--- config.mk ---
export PLATFORM = ihp-sg13g2
export DESIGN_NAME = benes_cfg_ctrl_flat
export DESIGN_NICKNAME = d
export VERILOG_FILES = /design/src/rtl/benes_cfg_ctrl_if.sv /design/src/rtl/benes_cfg_ctrl.sv /design/src/flat_wrapper.sv
export SDC_FILE = /design/constraint.sdc
export NUM_CORES = 1
export LEC_CHECK = 0
export BUFFER_PORTS_ARGS = -buffer_cell sg13g2_buf_2
export CORE_MARGIN = 18
export CORE_UTILIZATION = 61
export DETAILED_ROUTE_END_ITERATION = 6
export GPL_TIMING_DRIVEN = 0
export PLACE_DENSITY = 0.89
export SYNTH_ARGS = -nofsm -noshare
export SYNTH_HDL_FRONTEND = slang
export SYNTH_SLANG_ARGS = --single-unit
--- constraint.sdc ---
create_clock -name clk -period 2.25 [get_ports clk]
set_clock_uncertainty 0.1 [all_clocks]
set_input_delay 0.225 -clock clk [delete_from_list [all_inputs] [get_ports clk]]
set_output_delay 0.225 -clock clk [all_outputs]
set_load 0.01 [all_outputs]
--- src/rtl/benes_cfg_ctrl_if.sv ---
// -----------------------------------------------------------------------------
// benes_cfg_ctrl_if
// Handshake bundle for the Benes outer-stage sequencing controller.
//   Request side  : req_valid / req_ready / req_perm (24-bit, 3 bits per input)
//   Result side   : cfg_valid / cfg_ready / cfg_ci / cfg_co / cfg_err
// Modports:
//   master : permutation source and result sink (drives req_*, cfg_ready)
//   slave  : the controller (drives req_ready and cfg_* results)
// -----------------------------------------------------------------------------
interface benes_cfg_ctrl_if;
   logic        req_valid;
   logic        req_ready;
   logic [23:0] req_perm;
   logic        cfg_valid;
   logic        cfg_ready;
   logic [7:0]  cfg_ci;
   logic [7:0]  cfg_co;
   logic        cfg_err;

   modport master (
      output req_valid, req_perm, cfg_ready,
      input  req_ready, cfg_valid, cfg_ci, cfg_co, cfg_err
   );

   modport slave (
      input  req_valid, req_perm, cfg_ready,
      output req_ready, cfg_valid, cfg_ci, cfg_co, cfg_err
   );
endinterface

--- src/rtl/benes_cfg_ctrl.sv ---
// -----------------------------------------------------------------------------
// benes_cfg_ctrl
// Sequencing controller for the 8-port Benes outer-stage coloring unit.
// Accepts a destination permutation, derives the inverse (mn) and neighbour
// (nb) tables, pulses the coloring unit's start, waits COLOR_LAT cycles,
// captures the ci/co color tables and offers them downstream.
//
// Optional feature macro: BENES_CFG_CHECK_EN
//   defined   : non-bijective requests are flagged in LOAD and take the
//               error path (cfg_err = 1, no start pulse).
//   undefined : no check logic, cfg_err stays 0, every request is launched.
//
// Ports:
//   clk        in   clock, rising edge
//   areset_n   in   asynchronous active-low reset
//   bus        if   slave side of benes_cfg_ctrl_if (req_* / cfg_* handshakes)
//   col_start  out  one-cycle start pulse to the coloring unit
//   col_mp     out  registered permutation, slice i -> mp_i
//   col_mn     out  inverse permutation, mn[mp[i]] = i
//   col_nb     out  neighbour table, nb[i] = mn[mp[i] ^ 1]
//   col_ci     in   coloring unit input-switch colors
//   col_co     in   coloring unit output-switch colors
//   busy       out  high in every state except IDLE
// -----------------------------------------------------------------------------
module benes_cfg_ctrl #(
   parameter int unsigned COLOR_LAT = 6    // WAIT cycles, legal 6..15
) (
   input  logic                  clk,
   input  logic                  areset_n,
   benes_cfg_ctrl_if.slave       bus,
   output logic                  col_start,
   output logic [23:0]           col_mp,
   output logic [23:0]           col_mn,
   output logic [23:0]           col_nb,
   input  logic [7:0]            col_ci,
   input  logic [7:0]            col_co,
   output logic                  busy
);

   typedef enum logic [2:0] {
      ST_IDLE,
      ST_LOAD,
      ST_LAUNCH,
      ST_WAIT,
      ST_DONE
   } state_t;

   localparam logic [3:0] WAIT_LAST = 4'(COLOR_LAT - 1);

   state_t      state_reg;
   logic [3:0]  wait_cnt_reg;
   logic [23:0] mp_reg;
   logic [23:0] mn_reg;
   logic [23:0] nb_reg;
   logic        start_reg;
   logic        ready_reg;
   logic        valid_reg;
   logic [7:0]  ci_reg;
   logic [7:0]  co_reg;
   logic        err_reg;

   // Table derivation from the registered permutation
   logic [2:0]  mp_arr [8];
   logic [2:0]  mn_arr [8];
   logic [2:0]  nb_arr [8];
   logic [7:0]  hit;          // hit[v]: some input maps to output v
   logic [23:0] mn_next;
   logic [23:0] nb_next;
   logic        perm_err;

   genvar gi, gj;
   generate
      for (gi = 0; gi < 8; gi++) begin : g_unpack
         assign mp_arr[gi] = mp_reg[3*gi +: 3];
      end

      // For each output value gi, find the input(s) that target it. For a
      // bijection exactly one eq bit is set, so OR-ing the indices yields mn.
      for (gi = 0; gi < 8; gi++) begin : g_inv
         logic [7:0] eq;
         logic [2:0] mn_slice;
         for (gj = 0; gj < 8; gj++) begin : g_eq
            assign eq[gj] = (mp_arr[gj] == 3'(gi));
         end
         always_comb begin
            mn_slice = 3'd0;
            for (int i = 0; i < 8; i++) begin
               if (eq[i]) begin
                  mn_slice = mn_slice | 3'(i);
               end
            end
         end
         assign hit[gi]    = |eq;
         assign mn_arr[gi] = mn_slice;
      end

      for (gi = 0; gi < 8; gi++) begin : g_nb
         assign nb_arr[gi]             = mn_arr[mp_arr[gi] ^ 3'd1];
         assign mn_next[3*gi +: 3]     = mn_arr[gi];
         assign nb_next[3*gi +: 3]     = nb_arr[gi];
      end
   endgenerate

`ifdef BENES_CFG_CHECK_EN
   // Eight slices cover all eight outputs exactly when no two are equal.
   assign perm_err = ~&hit;
`else
   assign perm_err = 1'b0;
`endif

   always_ff @(posedge clk or negedge areset_n) begin
      if (!areset_n) begin
         state_reg    <= ST_IDLE;
         wait_cnt_reg <= 4'd0;
         mp_reg       <= 24'd0;
         mn_reg       <= 24'd0;
         nb_reg       <= 24'd0;
         start_reg    <= 1'b0;
         ready_reg    <= 1'b1;   // IDLE after reset, so a request may be taken
         valid_reg    <= 1'b0;
         ci_reg       <= 8'd0;
         co_reg       <= 8'd0;
         err_reg      <= 1'b0;
      end else begin
         case (state_reg)
            ST_IDLE: begin
               if (bus.req_valid) begin
                  mp_reg    <= bus.req_perm;
                  ready_reg <= 1'b0;
                  state_reg <= ST_LOAD;
               end
            end
            ST_LOAD: begin
               mn_reg <= mn_next;
               nb_reg <= nb_next;
               if (perm_err) begin
                  ci_reg    <= 8'd0;
                  co_reg    <= 8'd0;
                  err_reg   <= 1'b1;
                  valid_reg <= 1'b1;
                  state_reg <= ST_DONE;
               end else begin
                  start_reg <= 1'b1;
                  state_reg <= ST_LAUNCH;
               end
            end
            ST_LAUNCH: begin
               start_reg    <= 1'b0;
               wait_cnt_reg <= 4'd0;
               state_reg    <= ST_WAIT;
            end
            ST_WAIT: begin
               if (wait_cnt_reg == WAIT_LAST) begin
                  ci_reg    <= col_ci;
                  co_reg    <= col_co;
                  err_reg   <= 1'b0;
                  valid_reg <= 1'b1;
                  state_reg <= ST_DONE;
               end else begin
                  wait_cnt_reg <= wait_cnt_reg + 4'd1;
               end
            end
            ST_DONE: begin
               if (bus.cfg_ready) begin
                  valid_reg <= 1'b0;
                  ready_reg <= 1'b1;
                  state_reg <= ST_IDLE;
               end
            end
            default: begin
               start_reg <= 1'b0;
               valid_reg <= 1'b0;
               ready_reg <= 1'b1;
               state_reg <= ST_IDLE;
            end
         endcase
      end
   end

   assign bus.req_ready = ready_reg;
   assign bus.cfg_valid = valid_reg;
   assign bus.cfg_ci    = ci_reg;
   assign bus.cfg_co    = co_reg;
   assign bus.cfg_err   = err_reg;
   assign busy          = ~ready_reg;
   assign col_start     = start_reg;
   assign col_mp        = mp_reg;
   assign col_mn        = mn_reg;
   assign col_nb        = nb_reg;

endmodule

--- src/flat_wrapper.sv ---
// flat-port wrapper written by rule: the top's interface ports become plain ports
module benes_cfg_ctrl_flat 
#(
   parameter int unsigned COLOR_LAT = 6                               
)
  (clk, areset_n, col_start, col_mp, col_mn, col_nb, col_ci, col_co, busy, bus_req_valid, bus_req_perm, bus_cfg_ready, bus_req_ready, bus_cfg_valid, bus_cfg_ci, bus_cfg_co, bus_cfg_err);
  benes_cfg_ctrl_if bus_i ();
  input  logic clk;
  input  logic areset_n;
  output logic col_start;
  output logic [23:0] col_mp;
  output logic [23:0] col_mn;
  output logic [23:0] col_nb;
  input  logic [7:0] col_ci;
  input  logic [7:0] col_co;
  output logic busy;
  input wire logic [$bits(bus_i.req_valid)-1:0] bus_req_valid;
  input wire logic [$bits(bus_i.req_perm)-1:0] bus_req_perm;
  input wire logic [$bits(bus_i.cfg_ready)-1:0] bus_cfg_ready;
  output wire logic [$bits(bus_i.req_ready)-1:0] bus_req_ready;
  output wire logic [$bits(bus_i.cfg_valid)-1:0] bus_cfg_valid;
  output wire logic [$bits(bus_i.cfg_ci)-1:0] bus_cfg_ci;
  output wire logic [$bits(bus_i.cfg_co)-1:0] bus_cfg_co;
  output wire logic [$bits(bus_i.cfg_err)-1:0] bus_cfg_err;
  assign bus_i.req_valid = bus_req_valid;
  assign bus_i.req_perm = bus_req_perm;
  assign bus_i.cfg_ready = bus_cfg_ready;
  assign bus_req_ready = bus_i.req_ready;
  assign bus_cfg_valid = bus_i.cfg_valid;
  assign bus_cfg_ci = bus_i.cfg_ci;
  assign bus_cfg_co = bus_i.cfg_co;
  assign bus_cfg_err = bus_i.cfg_err;
  benes_cfg_ctrl #(.COLOR_LAT(COLOR_LAT)) u_core (.clk(clk), .areset_n(areset_n), .bus(bus_i), .col_start(col_start), .col_mp(col_mp), .col_mn(col_mn), .col_nb(col_nb), .col_ci(col_ci), .col_co(col_co), .busy(busy));
endmodule
--- ihp-sg13g2_excerpts/config.mk ---
# From ihp-sg13g2/config.mk (excerpt)
# A value set with ?= is a default, which the design's own settings replace.
export DONT_USE_CELLS += \
sg13g2_lgcp_1 \
sg13g2_sighold \
sg13g2_slgcp_1 \
sg13g2_dfrbp_2
export MIN_ROUTING_LAYER    ?= Metal2
export MAX_ROUTING_LAYER    ?= Metal5
--- ihp-sg13g2_excerpts/tech.lef ---
# From ihp-sg13g2/lef/sg13g2_tech.lef (excerpt)
LAYER Metal2
  TYPE ROUTING ;
  DIRECTION VERTICAL ;
  PITCH 0.48 ;
  WIDTH 0.20 ;
END Metal2
LAYER Metal3
  TYPE ROUTING ;
  DIRECTION HORIZONTAL ;
  PITCH 0.42 ;
  WIDTH 0.20 ;
END Metal3
LAYER Metal4
  TYPE ROUTING ;
  DIRECTION VERTICAL ;
  PITCH 0.48 ;
  WIDTH 0.20 ;
END Metal4
LAYER Metal5
  TYPE ROUTING ;
  DIRECTION HORIZONTAL ;
  PITCH 0.42 ;
  WIDTH 0.20 ;
END Metal5
# From ihp-sg13g2/lef/sg13g2_stdcell.lef (excerpt)
SITE CoreSite
  CLASS CORE ;
  SIZE 0.48 BY 3.78 ;
END CoreSite
--- ihp-sg13g2_excerpts/setRC.tcl ---
# From ihp-sg13g2/setRC.tcl (excerpt)
# kohm/um and pF/um, for estimates until the routed wires are extracted.
set_layer_rc -layer Metal2 -resistance 2.53519E-03 -capacitance 1.69121E-04
set_layer_rc -layer Metal3 -resistance 1.54329E-03 -capacitance 1.82832E-04
set_layer_rc -layer Metal4 -resistance 6.31424E-04 -capacitance 1.66454E-04
set_layer_rc -layer Metal5 -resistance 6.84051E-04 -capacitance 8.57431E-05
set_wire_rc -signal -resistance 2.07259E-03 -capacitance 1.73072E-04
set_wire_rc -clock -resistance 2.48603E-03 -capacitance 1.44812E-04
--- ihp-sg13g2_excerpts/cells.lib ---
/* Parts of the Liberty data used for synthesis and timing (excerpt, values as in the source). It
   holds, for a selection of cell families, the type with the most total area after synthesis of run
   1. Some cells of the worst setup path after synthesis of run 1 are included. Delay tables are
   given for some arcs of that path, cut to the rows and columns near its slews and loads. Of an
   arc's conditions, only those that set its delay on the path are kept. Everything else is left
   out. */
/* ihp-sg13g2/lib/sg13g2_stdcell_typ_1p20V_25C.lib */
library (sg13g2_stdcell_typ_1p20V_25C) {
  delay_model : table_lookup;
  capacitive_load_unit (1,pf);
  leakage_power_unit : "1pW";
  time_unit : "1ns";
  voltage_unit : "1V";
  nom_temperature : 25;
  nom_voltage : 1.2;
  operating_conditions (sg13g2_stdcell_typ_1p20V_25C) {
    process : 1;
    temperature : 25;
    voltage : 1.2;
  }
  lu_table_template (TIMING_DELAY_7x7ds1) {
    variable_1 : input_net_transition;
    variable_2 : total_output_net_capacitance;
  }
  cell (sg13g2_a221oi_1) {
    area : 14.5152;
    pin (Y) {
      direction : "output";
      function : "!((A1*A2)+(B1*B2)+C1)";
      timing () {
        related_pin : "A2";
        timing_sense : negative_unate;
        timing_type : combinational;
        when : "(A1 * B1 * !B2 * !C1)";
        cell_rise (TIMING_DELAY_7x7ds1) {
          index_1 ("0.0186, 0.0966, 0.174");
          index_2 ("0.001, 0.0234");
          values ( \
            "0.118621, 0.318279", \
            "0.148888, 0.349803", \
            "0.16945, 0.373222" \
          );
        }
      }
    }
    pin (A1) {
      direction : "input";
      capacitance : 0.00296655;
    }
    pin (A2) {
      direction : "input";
      capacitance : 0.00300247;
    }
    pin (B1) {
      direction : "input";
      capacitance : 0.00292453;
    }
    pin (B2) {
      direction : "input";
      capacitance : 0.00302059;
    }
    pin (C1) {
      direction : "input";
      capacitance : 0.0028559;
    }
  }
  cell (sg13g2_a22oi_1) {
    area : 10.8486;
    cell_leakage_power : 138.865;
    pin (Y) {
      direction : "output";
      function : "!((A1*A2)+(B1*B2))";
      timing () {
        related_pin : "B2";
        timing_sense : negative_unate;
        timing_type : combinational;
        when : "(A1 * !A2)";
        cell_fall (TIMING_DELAY_7x7ds1) {
          index_1 ("0.0186, 0.0966, 0.174");
          index_2 ("0.001, 0.0234, 0.039");
          values ( \
            "0.0346027, 0.128508, 0.192537", \
            "0.0598503, 0.170419, 0.23514", \
            "0.0741788, 0.206527, 0.275347" \
          );
        }
      }
    }
    pin (A1) {
      direction : "input";
      capacitance : 0.00310361;
    }
    pin (A2) {
      direction : "input";
      capacitance : 0.00309569;
    }
    pin (B1) {
      direction : "input";
      capacitance : 0.00303787;
    }
    pin (B2) {
      direction : "input";
      capacitance : 0.00301539;
    }
  }
  cell (sg13g2_buf_2) {
    area : 9.072;
    pin (X) {
      direction : "output";
      function : "A";
      timing () {
        related_pin : "A";
        timing_sense : positive_unate;
        timing_type : combinational;
        cell_fall (TIMING_DELAY_7x7ds1) {
          index_1 ("0.0186, 0.0966");
          index_2 ("0.001, 0.0468, 0.078");
          values ( \
            "0.0610477, 0.122568, 0.157706", \
            "0.0973287, 0.160149, 0.195372" \
          );
        }
      }
    }
    pin (A) {
      direction : "input";
      capacitance : 0.00261926;
    }
  }
  cell (sg13g2_dfrbpq_1) {
    area : 48.9888;
    cell_leakage_power : 510.516;
    pin (Q) {
      direction : "output";
      function : "IQ";
      timing () {
        related_pin : "CLK";
        timing_sense : non_unate;
        timing_type : rising_edge;
        cell_rise (TIMING_DELAY_7x7ds1) {
          index_1 ("0.0186, 0.0966, 0.174");
          index_2 ("0.001, 0.0234, 0.039");
          values ( \
            "0.156312, 0.221556, 0.264872", \
            "0.193883, 0.259702, 0.303134", \
            "0.219552, 0.28525, 0.328671" \
          );
        }
      }
    }
    pin (CLK) {
      direction : "input";
      capacitance : 0.00276968;
    }
    pin (D) {
      direction : "input";
      capacitance : 0.00141962;
    }
    pin (RESET_B) {
      direction : "input";
      capacitance : 0.00508666;
    }
    ff (IQ,IQN) {
      clear : "RESET_B'";
      clocked_on : "CLK";
      next_state : "D";
    }
  }
  cell (sg13g2_mux2_1) {
    area : 18.144;
    cell_leakage_power : 246.339;
    pin (X) {
      direction : "output";
      function : "(!S*A0)+(S*A1)";
    }
    pin (A0) {
      direction : "input";
      capacitance : 0.00278055;
    }
    pin (A1) {
      direction : "input";
      capacitance : 0.00288461;
    }
    pin (S) {
      direction : "input";
      capacitance : 0.00505031;
    }
  }
  cell (sg13g2_mux4_1) {
    area : 38.1024;
    pin (X) {
      direction : "output";
      function : "(A0*(!S0*!S1))+(A1*(S0*!S1))+(A2*(!S0*S1))+(A3*(S0*S1))";
      timing () {
        related_pin : "A0";
        timing_sense : positive_unate;
        timing_type : combinational;
        cell_fall (TIMING_DELAY_7x7ds1) {
          index_1 ("0.0186, 0.0966");
          index_2 ("0.001, 0.0234, 0.039");
          values ( \
            "0.160107, 0.239196, 0.27888", \
            "0.191998, 0.271473, 0.310727" \
          );
        }
      }
    }
    pin (A0) {
      direction : "input";
      capacitance : 0.0027824;
    }
    pin (A1) {
      direction : "input";
      capacitance : 0.00275974;
    }
    pin (A2) {
      direction : "input";
      capacitance : 0.00278105;
    }
    pin (A3) {
      direction : "input";
      capacitance : 0.00284281;
    }
    pin (S0) {
      direction : "input";
      capacitance : 0.00824878;
    }
    pin (S1) {
      direction : "input";
      capacitance : 0.00501805;
    }
  }
  cell (sg13g2_nand2_1) {
    area : 7.2576;
    cell_leakage_power : 81.2456;
    pin (Y) {
      direction : "output";
      function : "!(A*B)";
    }
    pin (A) {
      direction : "input";
      capacitance : 0.00288593;
    }
    pin (B) {
      direction : "input";
      capacitance : 0.00297812;
    }
  }
  cell (sg13g2_nand3b_1) {
    area : 12.7008;
    pin (Y) {
      direction : "output";
      function : "!(!A_N*B*C)";
      timing () {
        related_pin : "A_N";
        timing_sense : positive_unate;
        timing_type : combinational;
        cell_rise (TIMING_DELAY_7x7ds1) {
          index_1 ("0.0186, 0.0966");
          index_2 ("0.001, 0.0234");
          values ( \
            "0.0549079, 0.1195", \
            "0.088347, 0.153572" \
          );
        }
      }
    }
    pin (A_N) {
      direction : "input";
      capacitance : 0.00222256;
    }
    pin (B) {
      direction : "input";
      capacitance : 0.00297309;
    }
    pin (C) {
      direction : "input";
      capacitance : 0.00298984;
    }
  }
  cell (sg13g2_nand4_1) {
    area : 10.8864;
    pin (Y) {
      direction : "output";
      function : "!(A*B*C*D)";
      timing () {
        related_pin : "A";
        timing_sense : negative_unate;
        timing_type : combinational;
        cell_fall (TIMING_DELAY_7x7ds1) {
          index_1 ("0.0186, 0.0966, 0.174");
          index_2 ("0.001, 0.0234");
          values ( \
            "0.0571422, 0.23621", \
            "0.0832838, 0.269501", \
            "0.101703, 0.302745" \
          );
        }
      }
    }
    pin (A) {
      direction : "input";
      capacitance : 0.00287103;
    }
    pin (B) {
      direction : "input";
      capacitance : 0.00301034;
    }
    pin (C) {
      direction : "input";
      capacitance : 0.00302907;
    }
    pin (D) {
      direction : "input";
      capacitance : 0.00299934;
    }
  }
  cell (sg13g2_o21ai_1) {
    area : 9.072;
    cell_leakage_power : 126.64;
    pin (Y) {
      direction : "output";
      function : "!((A1+A2)*B1)";
    }
    pin (A1) {
      direction : "input";
      capacitance : 0.00337155;
    }
    pin (A2) {
      direction : "input";
      capacitance : 0.0033406;
    }
    pin (B1) {
      direction : "input";
      capacitance : 0.00320963;
    }
  }
}
After elaboration in Yosys (flattened, before gate mapping). Index checks and enable logic that the tools add are counted.

Flip-flop bits (word level): 98. Input bits: 44. Output and inout port bits: 93. Word-level logic and storage cells: 207.

Add/sub/neg operators: 1. $lt $le $gt $ge: 8. Equal/unequal tests: 58. Mux-type cells: 93. Bitwise logic cells: 19. Reductions and logical operators: 18.

Operator list (count): $mux W3 (51); $eq A3 B3 Y1 const B (29); $bmux W3 S3 (8); $eq A3 B2 Y1 const B (16); $ge A4 B4 Y1 const B (8); $mux W2 (16); $not A3 Y4 (8); $eq A3 B1 Y1 const B (8); $logic_not A3 Y1 (8); $pmux W3 S5 (1); $mux W1 (12); $not A1 Y1 (11); $reduce_and A3 Y1 (3); $reduce_or A3 Y1 (3); $pmux W4 S2 (1); $ne A2 B2 Y1 const B (3); $pmux W1 S3 (2); $reduce_and A2 Y1 (3); $add A4 B1 Y4 const B (1); $eq A4 B3 Y1 const B (1); $mux W4 (1); $ne A2 B1 Y1 const B (1); $pmux W1 S2 (1); $reduce_bool A2 Y1 (1).

Logic depth before layout (Yosys ltp). Gate-level depths: netlist of run 1.

Word-level depth: 11. Gate-level depth with buffers: 10. Depth with buffers taken out: 6.

Least setup slack after synthesis of run 1. No wires, ideal clock.

Kind: register to register. From: reg u_core.mp_reg[22], in the netlist u_core.col_mp[22]. To: reg u_core.nb_reg[2], in the netlist u_core.col_nb[2]. Library setup time: 0.130 ns. Arrival time: 1.111 ns. Data required time: 2.020 ns. Path slack: 0.909 ns. Stages on the path, launching flop included: 10. Path buffers: 4. Period minus slack after synthesis: 1.341 ns. Cell sequence: dfrbpq_1 > buf_8 > buf_8 > nand3b_1 > buf_8 > nand4_1 > buf_2 > mux4_1 > a221oi_1 > a22oi_1.

Longest elaborated chain between the ends: 5. Elaborated cells between the ends (all ways): 19. Those cells by class: 7 x eq/ne; 11 x mux; 1 x reduce/logical.

Ends and longest elaborated chain: start: declaration (line benes_cfg_ctrl.sv:52) `logic [23:0] mp_reg;`; start signal: assignment (line benes_cfg_ctrl.sv:128) `mp_reg <= bus.req_perm;`; $eq A3 B3 Y1, or another cell as far along (line benes_cfg_ctrl.sv:83) `assign eq[gj] = (mp_arr[gj] == 3'(gi));`; $mux W3 (line benes_cfg_ctrl.sv:88) `if (eq[i]) begin`; $bmux W3 S3 (*) (line benes_cfg_ctrl.sv:98) `assign nb_arr[gi] = mn_arr[mp_arr[gi] ^ 3'd1];`; $mux W3 (implied by the code) (*) (2 in a row) (line benes_cfg_ctrl.sv:98); end signal: assignment (line benes_cfg_ctrl.sv:135) `nb_reg <= nb_next;`; end: declaration (line benes_cfg_ctrl.sv:54) `logic [23:0] nb_reg;`.

Every way passes the cells marked *; elsewhere a longest branch is shown, timed or not. The select of a mux whose other input is x is not followed. A chain may end at the register's enable or synchronous reset.

Worst setup path after layout of run 1.
From: reg u_core.state_reg[0]. To: reg u_core.nb_reg[3], in the netlist u_core.col_nb[3].

Longest elaborated chain between the ends: 1.

Ends and longest elaborated chain: start: declaration (line benes_cfg_ctrl.sv:50) `state_t state_reg;`; start signal: assignment (line benes_cfg_ctrl.sv:113) `state_reg <= ST_IDLE;`; start signal: assignment (line benes_cfg_ctrl.sv:130) `state_reg <= ST_LOAD;`; start signal: assignment (line benes_cfg_ctrl.sv:141) `state_reg <= ST_DONE;`; $eq A3 B1 Y1 (line benes_cfg_ctrl.sv:125) `case (state_reg)`.

Every way passes these cells.

The excerpt's cells in the synthesized netlist of run 1.
Cells by type: dfrbpq_1 (count 98, area of all instances 4800.9 sq um); mux2_1 (count 58, area of all instances 1052.4 sq um); o21ai_1 (count 63, area of all instances 571.5 sq um); nand2_1 (count 77, area of all instances 558.8 sq um); a22oi_1 (count 46, area of all instances 499.0 sq um); mux4_1 (count 11, area of all instances 419.1 sq um); nand3b_1 (count 25, area of all instances 317.5 sq um); buf_2 (count 34, area of all instances 308.4 sq um); nand4_1 (count 25, area of all instances 272.2 sq um); a221oi_1 (count 15, area of all instances 217.7 sq um); other types (27) (count 276, area of all instances 2725.2 sq um); total (count 728, area of all instances 11742.9 sq um).

Slew, load and delay along the worst setup path after synthesis of run 1. No wires, ideal clock.

Kind: register to register. Launch clock arrival: 0.0000 ns.

Arcs: dfrbpq_1 (arc CLK -> Q, transitions rise -> rise, input slew 0.0000 ns, load capacitance 0.0187 pF, cell delay 0.1988 ns, output arrival 0.1988 ns); buf_8 (arc A -> X, transitions rise -> rise, input slew 0.0851 ns, load capacitance 0.0259 pF, cell delay 0.0980 ns, output arrival 0.2968 ns); buf_8 (arc A -> X, transitions rise -> rise, input slew 0.0294 ns, load capacitance 0.0357 pF, cell delay 0.0747 ns, output arrival 0.3715 ns); nand3b_1 (arc A_N -> Y, transitions rise -> rise, input slew 0.0316 ns, load capacitance 0.0087 pF, cell delay 0.0827 ns, output arrival 0.4543 ns); buf_8 (arc A -> X, transitions rise -> rise, input slew 0.0603 ns, load capacitance 0.0237 pF, cell delay 0.0850 ns, output arrival 0.5393 ns); nand4_1 (arc A -> Y, transitions rise -> fall, input slew 0.0272 ns, load capacitance 0.0026 pF, cell delay 0.0727 ns, output arrival 0.6120 ns); buf_2 (arc A -> X, transitions fall -> fall, input slew 0.0730 ns, load capacitance 0.0197 pF, cell delay 0.1119 ns, output arrival 0.7238 ns); mux4_1 (arc A0 -> X, transitions fall -> fall, input slew 0.0442 ns, load capacitance 0.0030 pF, cell delay 0.1775 ns, output arrival 0.9013 ns); a221oi_1 (arc A2 -> Y, transitions fall -> rise, input slew 0.0397 ns, load capacitance 0.0031 pF, cell delay 0.1454 ns, output arrival 1.0467 ns); a22oi_1 (arc B2 -> Y, transitions rise -> fall, input slew 0.1108 ns, load capacitance 0.0014 pF, cell delay 0.0647 ns, output arrival 1.1114 ns).

Arrival time: 1.1114 ns. Data required time: 2.0199 ns. Path slack: 0.9085 ns.

==> flow_summary.ini, run 1 <==
[setup_path]
reg2reg_from = u_core.state_reg[0]$_DFFE_PN0P_
cp_data_required_time_ns = 2.36
cp.arrival_ns = 2.14
start_kind = register
cp_max_fo = 8
crit_type = register to register
end_kind = register
reg2reg_depth = 10
crit_end = u_core.col_nb[3]$_DFFE_PN0P_
cp-startpoint = u_core.state_reg[0]$_DFFE_PN0P_
reg2reg_to = u_core.col_nb[3]$_DFFE_PN0P_
rrSetupSlack_ns = 0.22

[detailed_routing]
vias = 7268
firstDrtPassIters = 5
finalWirelength_um = 34110
wire_per_inst_um = 34.04
drc = 0
viasPerCell = 7.253
antenna_left = 0
drt_iter0_markers = 852

[yosys]
yosysWarnings = 1
synth_cell_types = 37
muxShareOfSynthArea = 0.1253
ys_seq_area_frac = 0.4088
ys_ff_latch = 98
synth_area_per_cell_um2 = 16.13
synth_comb_area_leader = simple AND/OR/NAND/NOR gates
synth_fp_nets = 772
synth_compound_area_frac = 0.1340
synth_xor_area_frac = 0.001236
syn_inst = 728
synth_ff_type = dfrbpq_1
netlist_area_um2 = 11740
synth-simple-area-share = 0.2305

[cts]
clk_latency_ns = 0.35
clkTransAtPathRegs_ns = 0.05
cts_buffers = 17
cts_sinks = 98
clock-root-buffer = buf_4
clk_path_buf_depth = 2
htreeDepth = 4
cts_tree = built
postCtsSetupRepairBufs = 0

[power]
p_total_mw = 11.44
leakagePower_nw = 385.3
ir_worst_vdd_v = 0.01575
p_per_area_nw_per_um2 = 783.3

[layout]
final_cell_mix = buf_2, dfrbpq_1, buf_1
n_antenna_cell = 0
final_cell_area_um2 = 14600
fin_nets = 1034
drive_above_1_share = 0.2226
layout_commonest_cell = buf_2
syn_to_final_growth_pct = 24.33
n_fill_cell = 770

[run_status]
status = finished with violations
failed_checks = max-fanout violations

[sta]
slew_viol_final = 0
fin_setup_tns_ns = 0
fin_crit_ns = 2.029
worst_pin_slew_ns = 0.5699
fmax_mhz = 492.8
setup_viol = 0
hold_viol = 0
drv_fanout = 1
fin_crit_sh = 0.9019
hold_ws_ns = 0.1594
rsz0062_at_grt = false
relSlewSlack = 0.7727

[global_route]
grtUsageTotal = 0.1483
grt_pass1_wl_um = 50730
grt_antenna_before_repair = 0
overflow = 0
grt_max_degree = 17
grt_pass1_vias = 6892

[place]
dp_hpwl_um = 25580
gp_congestion = 0.6918
port_buffers = 135
placed_cell_area_um2 = 13450

[floorplanning]
die_h_um = 174.8
start_util = 0.6243
dieWidth_um = 174.8
ios = 137
tapCellCount = 0
die_area_um2 = 30540
core-area_um2 = 18810
rows = 36

[flow_run]
maxCapViolCount = 0

[min_path]
hp-class = input pin to async pin
[cells in the mapped netlist (2+ instances only)]
master,number,area share
and3_1,6,0.0065
nor2b_2,2,0.0022
nor4_1,8,0.0074
a21oi_1,16,0.012
a221oi_1,15,0.019
nand2b_1,11,0.0085
inv_2,3,0.0019
mux2_1,58,0.090
buf_2,34,0.026
buf_8,9,0.018
nand2_1,77,0.048
a21o_1,11,0.012
inv_1,29,0.013
nand4_1,25,0.023
nand3_1,31,0.024
buf_4,14,0.017
nor2b_1,27,0.021
o21ai_1,63,0.049
and2_1,21,0.016
or2_1,5,0.0039
buf_16,2,0.0077
mux4_1,11,0.036
a22oi_1,46,0.042
nor2_1,30,0.019
dfrbpq_1,98,0.41
nor3_1,14,0.011
or3_1,2,0.0022
buf_1,24,0.015
nor3_2,4,0.0056
nand3b_1,25,0.027
[critical path, stage by stage (launching register included)]
cell and delay [ns]:
dfrbpq_1 0.19, buf_2 0.09, buf_1 0.17, nand2_1 0.14, nor2_1 0.19, buf_2 0.16
buf_1 0.23, buf_2 0.17, buf_1 0.23, nand3_1 0.13, o21ai_1 0.09
[final cells by class]
cell class,instances,area (um2),area share
tie,1,7.258,0.0004970
multi-input combinational,514,5768,0.3950
sequential,98,4801,0.3288
clock buffer,17,391.9,0.02684
clock inverter,14,76.20,0.005219
inverter,32,179.6,0.01230
buffer,83,988.8,0.06772
timing repair buffer,243,2390,0.1636
[metrics by stage]
stage,setup slack (ns),cells,util
floorplan,0.9085,728,-
detailed placement,0.3310,929,0.7149
CTS,0.3043,1002,0.7762
finish,0.2208,1002,0.7762
global route,0.1459,1002,0.7762
global placement,0.5125,863,0.6894
[routing by layer]
metal   track usage  wire length (um)  vias up
Metal1            -                 -     3224
Metal2       0.3595             15040     3244
Metal3       0.2175             13860      705
Metal4      0.03451              4590       95
Metal5     0.002872               624        -
[worst min path at each step]
stage | startpoint | endpoint | slack, ns | cells past startpoint
floorplan | u_core.state_reg[2]$_DFFE_PN0P_ | u_core.state_reg[0]$_DFFE_PN0P_ | 0.16 | 1
global placement | u_core.state_reg[2]$_DFFE_PN0P_ | u_core.state_reg[0]$_DFFE_PN0P_ | 0.17 | 1
detailed placement | u_core.state_reg[2]$_DFFE_PN0P_ | u_core.state_reg[0]$_DFFE_PN0P_ | 0.18 | 1
CTS | areset_n | u_core.col_nb[22]$_DFFE_PN0P_ | 0.15 | 2
global route | areset_n | u_core.col_nb[22]$_DFFE_PN0P_ | 0.16 | 2
finish | areset_n | u_core.col_nb[22]$_DFFE_PN0P_ | 0.16 | 2
[cell families (layout without fill, tap and decap cells)]
logic type	count (synthesis)	count (layout)
buffers and inverters	115	389
other	1	1
AOI/OAI and AO/OA	151	151
and+or+nand+nor	293	293
DFF	98	98
muxes	69	69
xor gates and xnor gates	1	1
[where the power goes]
part | internal, mW | total, mW | switching [mW]
registers | 3.51 | 3.85 | 0.343
clock network | 0.556 | 1.03 | 0.475
logic | 2.82 | 6.55 | 3.74
total | 6.88 | 11.4 | 4.56
[repair_timing]
action	in CTS	in global routing
hold endpoints to repair	42	0
gates resized for setup	0	0
hold buffers	42	0
Power figures use the tool's default switching activity.
==> run 2: changes to the inputs <==
--- a/config.mk
+++ b/config.mk
@@ -9,7 +9,7 @@
 export CORE_MARGIN = 18
 export CORE_UTILIZATION = 61
 export DETAILED_ROUTE_END_ITERATION = 6
-export GPL_TIMING_DRIVEN = 0
+export GPL_TIMING_DRIVEN = 1
 export PLACE_DENSITY = 0.89
 export SYNTH_ARGS = -nofsm -noshare
 export SYNTH_HDL_FRONTEND = slang
==> run 2 against run 1 <==
  * The run still ends with max-fanout violations unresolved
  * Critical endpoint is now u_core.col_nb[22]$_DFFE_PN0P_
  * Non-clock buffer count fell by 63
  * Critical path depth decreased by 3
  * Wire length is 9.6% lower
  * Via count down 5.7%
  * Register-to-register slack improved by 0.07 ns
==> flow_summary.ini, run 2 (same netlist as run 1, synthesis figures left out) <==
[cts]
postCtsSetupRepairBufs = 0
cts-hold-fix-buffers = 41
htreeDepth = 4
clkTransAtPathRegs_ns = 0.04
cts_sinks = 98
clk_latency_ns = 0.34
ctsResizeCount = 0
cts_buffers = 17
cts_tree = built
clk_path_buf_depth = 2
clock-root-buffer = buf_4

[setup_path]
reg2reg_to = u_core.col_nb[22]$_DFFE_PN0P_
reg2reg_depth = 7
cp.arrival_ns = 2.07
crit_type = register to register
start_kind = register
reg2reg_from = u_core.col_mp[22]$_DFFE_PN0P_
rrSetupSlack_ns = 0.29
cp_max_fo = 8
end_kind = register
cp_data_required_time_ns = 2.37

[global_route]
grt_antenna_before_repair = 0
grt_max_degree = 17
grtUsageTotal = 0.1328
overflow = 0
grt_pass1_wl_um = 46320
grt_pass1_vias = 6512

[power]
sw_frac_of_total = 0.4016
ir_worst_vdd_v = 0.008692
p_per_area_nw_per_um2 = 778.4
combPwrFrac = 0.533
switchingPower_mw = 4.301
clkPwrFrac = 0.097
leakagePower_nw = 419.8
seq_power_share = 0.370
p_int_mw = 6.407
p_total_mw = 10.71

[place]
dp_hpwl_um = 23580
port_buffers = 135
gp_congestion = 0.6609
placed_cell_area_um2 = 12620

[sta]
relSlewSlack = 0.7348
drv_fanout = 1
fin_crit_ns = 1.957
slew_viol_final = 0
rsz0062_at_grt = false
fmax_mhz = 510.9
fin_setup_tns_ns = 0
hold_viol = 0
fin_crit_sh = 0.8700
setup_viol = 0
worst_pin_slew_ns = 0.6650

[detailed_routing]
firstDrtPassIters = 5
viasPerCell = 7.302
drc = 0
drt_iter0_markers = 796
antenna_left = 0
vias = 6857
wire_per_inst_um = 32.85
finalWirelength_um = 30840

[layout]
syn_to_final_growth_pct = 17.13
final_cell_area_um2 = 13760
fin_nets = 971
regArea_um2 = 4801
layout_commonest_cell = buf_2
multiInputGateArea_um2 = 5768
fin_util = 0.7313
n_antenna_cell = 0
final_cell_mix = buf_2, dfrbpq_1, buf_1
n_fill_cell = 828
drive_above_1_share = 0.1789

[floorplanning]
core-area_um2 = 18810
dieWidth_um = 174.8
start_util = 0.6243
rows = 36
die_area_um2 = 30540
ios = 137
tapCellCount = 0
die_h_um = 174.8

[min_path]
hp-class = input pin to async pin

[run_status]
status = finished with violations
failed_checks = max-fanout violations

[flow_run]
maxCapViolCount = 0
## run 2: cell count changes in the layout (fill, tap and decap cells not counted)
cell	previous run	this run
buf_16	2	0
buf_8	25	16
buf_4	15	1
buf_2	169	139
buf_1	90	83
dlygate4sd3_1	42	41
## run 2: worst max path at each step
stage,from,end,slack (ns),depth (start not counted)
floorplan,u_core.col_mp[22]$_DFFE_PN0P_,u_core.col_nb[2]$_DFFE_PN0P_,0.91,9
global placement,u_core.col_mp[23]$_DFFE_PN0P_,u_core.col_nb[2]$_DFFE_PN0P_,0.43,6
detailed placement,u_core.col_mp[22]$_DFFE_PN0P_,u_core.col_nb[22]$_DFFE_PN0P_,0.40,7
CTS,u_core.col_mp[22]$_DFFE_PN0P_,u_core.col_nb[13]$_DFFE_PN0P_,0.38,7
global route,u_core.col_mp[17]$_DFFE_PN0P_,u_core.col_nb[2]$_DFFE_PN0P_,0.21,6
finish,u_core.col_mp[22]$_DFFE_PN0P_,u_core.col_nb[22]$_DFFE_PN0P_,0.29,7
## run 2: worst max-delay path: stages, from the launching register on
cell and delay [ns]:
dfrbpq_1 0.23, buf_1 0.22, nor2b_1 0.15, nand2_1 0.10, nand4_1 0.49, mux4_1 0.32, nor2b_1 0.13, o21ai_1 0.10
## run 2: layer usage
layer   global-route usage  up-vias  share of wire  routed length (um)
Metal2              0.3286     3080           0.45               13910
Metal3              0.1927      606           0.40               12420
Metal4             0.02544       80           0.12                3850
Metal1                   -     3091              -                   -
Metal5            0.003790        -          0.022                 668
## run 2: power by group through the flow
stage	clock network, mW	logic (mW)	registers (mW)
final	1.04	5.70	3.97
after global placement	0	5.27	3.94
after floorplan	0	3.92	3.95
after global routing	1.11	6.04	4.05
after CTS	1.03	5.51	3.96
after detailed placement	0	5.43	3.99
## run 2: area by class of cell
class | instances | area share
multi-input cells | 514 | 0.4193
repair buffers | 263 | 0.1841
tie cells | 1 | 0.0005276
clock inverters | 14 | 0.005539
inverters | 32 | 0.01306
flip-flops and latches | 98 | 0.3490
clock buffers | 17 | 0.02849
## run 2: stage by stage
stage / setup slack, ns / std cells / hold slack (ns)
3_5_place_dp: 0.3958 / 867 / 0.1772
4_1_cts: 0.3803 / 939 / 0.0005895
5_1_grt: 0.2105 / 939 / 0.0003689
2_1_floorplan: 0.9085 / 728 / 0.1581
3_3_place_gp: 0.4254 / 867 / 0.1699
6_report: 0.2925 / 939 / 0.02526
==> run 3: changes to the inputs <==
--- a/config.mk
+++ b/config.mk
@@ -10,6 +10,7 @@
 export CORE_UTILIZATION = 61
 export DETAILED_ROUTE_END_ITERATION = 6
 export GPL_TIMING_DRIVEN = 1
+export HOLD_SLACK_MARGIN = 0.05
 export PLACE_DENSITY = 0.89
 export SYNTH_ARGS = -nofsm -noshare
 export SYNTH_HDL_FRONTEND = slang
==> run 3 against run 2 <==
  * The run still ends with max-fanout violations unresolved
  * Total power is 0.10% higher
  * Die area stayed put
  * Flip-flop and latch count stayed put
==> flow_summary.ini, run 3 (same netlist as run 1, synthesis figures left out) <==
[detailed_routing]
vias = 6977
drt_iter0_markers = 934
antenna_left = 0
drc = 0
viasPerCell = 7.414
wire_per_inst_um = 33.24
finalWirelength_um = 31280
firstDrtPassIters = 7

[place]
port_buffers = 135
dp_hpwl_um = 23580
dp.cells = 867
gp_congestion = 0.6609

[floorplanning]
dieWidth_um = 174.8
die_h_um = 174.8
tapCellCount = 0
ios = 137
die_area_um2 = 30540
rows = 36
start_util = 0.6243
core-area_um2 = 18810

[sta]
rsz0062_at_grt = false
relSlewSlack = 0.7479
fin_setup_tns_ns = 0
drv_fanout = 1
setup_viol = 0
fmax_mhz = 513.3
worst_pin_slew_ns = 0.6320
fin_crit_sh = 0.8659
hold_viol = 0
slew_viol_final = 0
fin_crit_ns = 1.948
hold_ws_ns = 0.1884

[global_route]
grt_antenna_before_repair = 0
grtUsageTotal = 0.1348
grt_pass1_vias = 6545
grt_pass1_wl_um = 46780
overflow = 0
grt_max_degree = 17

[cts]
clk_latency_ns = 0.35
clock-root-buffer = buf_4
ctsResizeCount = 0
postCtsSetupRepairBufs = 0
cts_buffers = 17
cts_tree = built
htreeDepth = 4
clkTransAtPathRegs_ns = 0.04
cts-hold-fix-buffers = 43
clk_path_buf_depth = 2
cts_sinks = 98

[setup_path]
end_kind = register
cp.arrival_ns = 2.07
crit_buf_inv = 1
crit_family = simple AND/OR/NAND/NOR gates
cp_data_required_time_ns = 2.37
cp.depth = 6
cp_max_fo = 8
crit_type = register to register
reg2reg_depth = 6
crit_chain = buf_1 > nand3_1 > nand4_1 > mux4_1 > a221oi_1 > a22oi_1
slowest_delay_ns = 0.51
start_kind = register
cp_slowest_cell = nand4_1

[power]
p_per_area_nw_per_um2 = 777.4
ir_worst_vdd_v = 0.008717
leakagePower_nw = 421.0

[layout]
drive_above_1_share = 0.1785
regArea_um2 = 4801
fin_nets = 973
layout_commonest_cell = buf_2
multiInputGateArea_um2 = 5768
final_cell_mix = buf_2, dfrbpq_1, buf_1
syn_to_final_growth_pct = 17.41
final_cells = 941
n_fill_cell = 812
n_antenna_cell = 0

[run_status]
failed_checks = max-fanout violations
status = finished with violations

[min_path]
hold_depth = 2
hp-class = register to register

[flow_run]
maxCapViolCount = 0
==> run 3: worst register-to-register path, stage by stage, from the launching register on <==
cell      delay [ns]
dfrbpq_1        0.23
buf_1           0.19
nand3_1         0.21
nand4_1         0.51
mux4_1          0.33
a221oi_1        0.17
a22oi_1         0.09
==> run 3: worst paths after layout <==
check	from	endpoint	slack, ns
hold / removal	u_core.col_mn[12]$_DFFE_PN0P_	u_core.col_mn[12]$_DFFE_PN0P_	0.19
hold reg to reg	u_core.col_mn[12]$_DFFE_PN0P_	u_core.col_mn[12]$_DFFE_PN0P_	0.19
setup reg to reg	u_core.col_mp[23]$_DFFE_PN0P_	u_core.col_nb[2]$_DFFE_PN0P_	0.30
max in group asynchronous	areset_n	u_core.col_nb[13]$_DFFE_PN0P_	0.98
setup / recovery	u_core.col_mp[23]$_DFFE_PN0P_	u_core.col_nb[2]$_DFFE_PN0P_	0.30
min in group asynchronous	areset_n	u_core.bus.cfg_ci[1]$_DFFE_PN0P_	0.41
==> run 3: power by group <==
part	internal [mW]	switching (mW)
sequential	3.51	0.460
combinational	2.34	3.37
clock	0.557	0.481
==> run 3: final cells by class <==
cell class / instances / share of cell area
Inverter: 32 / 0.01303
Clock buffer: 17 / 0.02842
Tie cell: 1 / 0.0005263
Multi-Input combinational cell: 514 / 0.4183
Sequential cell: 98 / 0.3482
Clock inverter: 14 / 0.005526
Timing Repair Buffer: 265 / 0.1861
==> run 3: metal layers <==
layer / track usage / wire length (um) / vias to the layer above
Metal5: 0.003561 / 802 / -
Metal4: 0.02618 / 4369 / 127
Metal3: 0.1938 / 12350 / 650
Metal2: 0.3357 / 13750 / 3114
Metal1: - / - / 3086
==> run 3: metrics by stage <==
step | area (um2) | power [mW] | util | worst slack (ns)
CTS | 13790 | 10.50 | 0.7330 | 0.3803
global placement | 12620 | 9.213 | 0.6708 | 0.4254
floorplan | 11740 | 7.875 | - | 0.9085
detailed placement | 12620 | 9.417 | 0.6708 | 0.3958
global route | 13790 | 11.21 | 0.7330 | 0.1977
finish | 13790 | 10.72 | 0.7330 | 0.3018
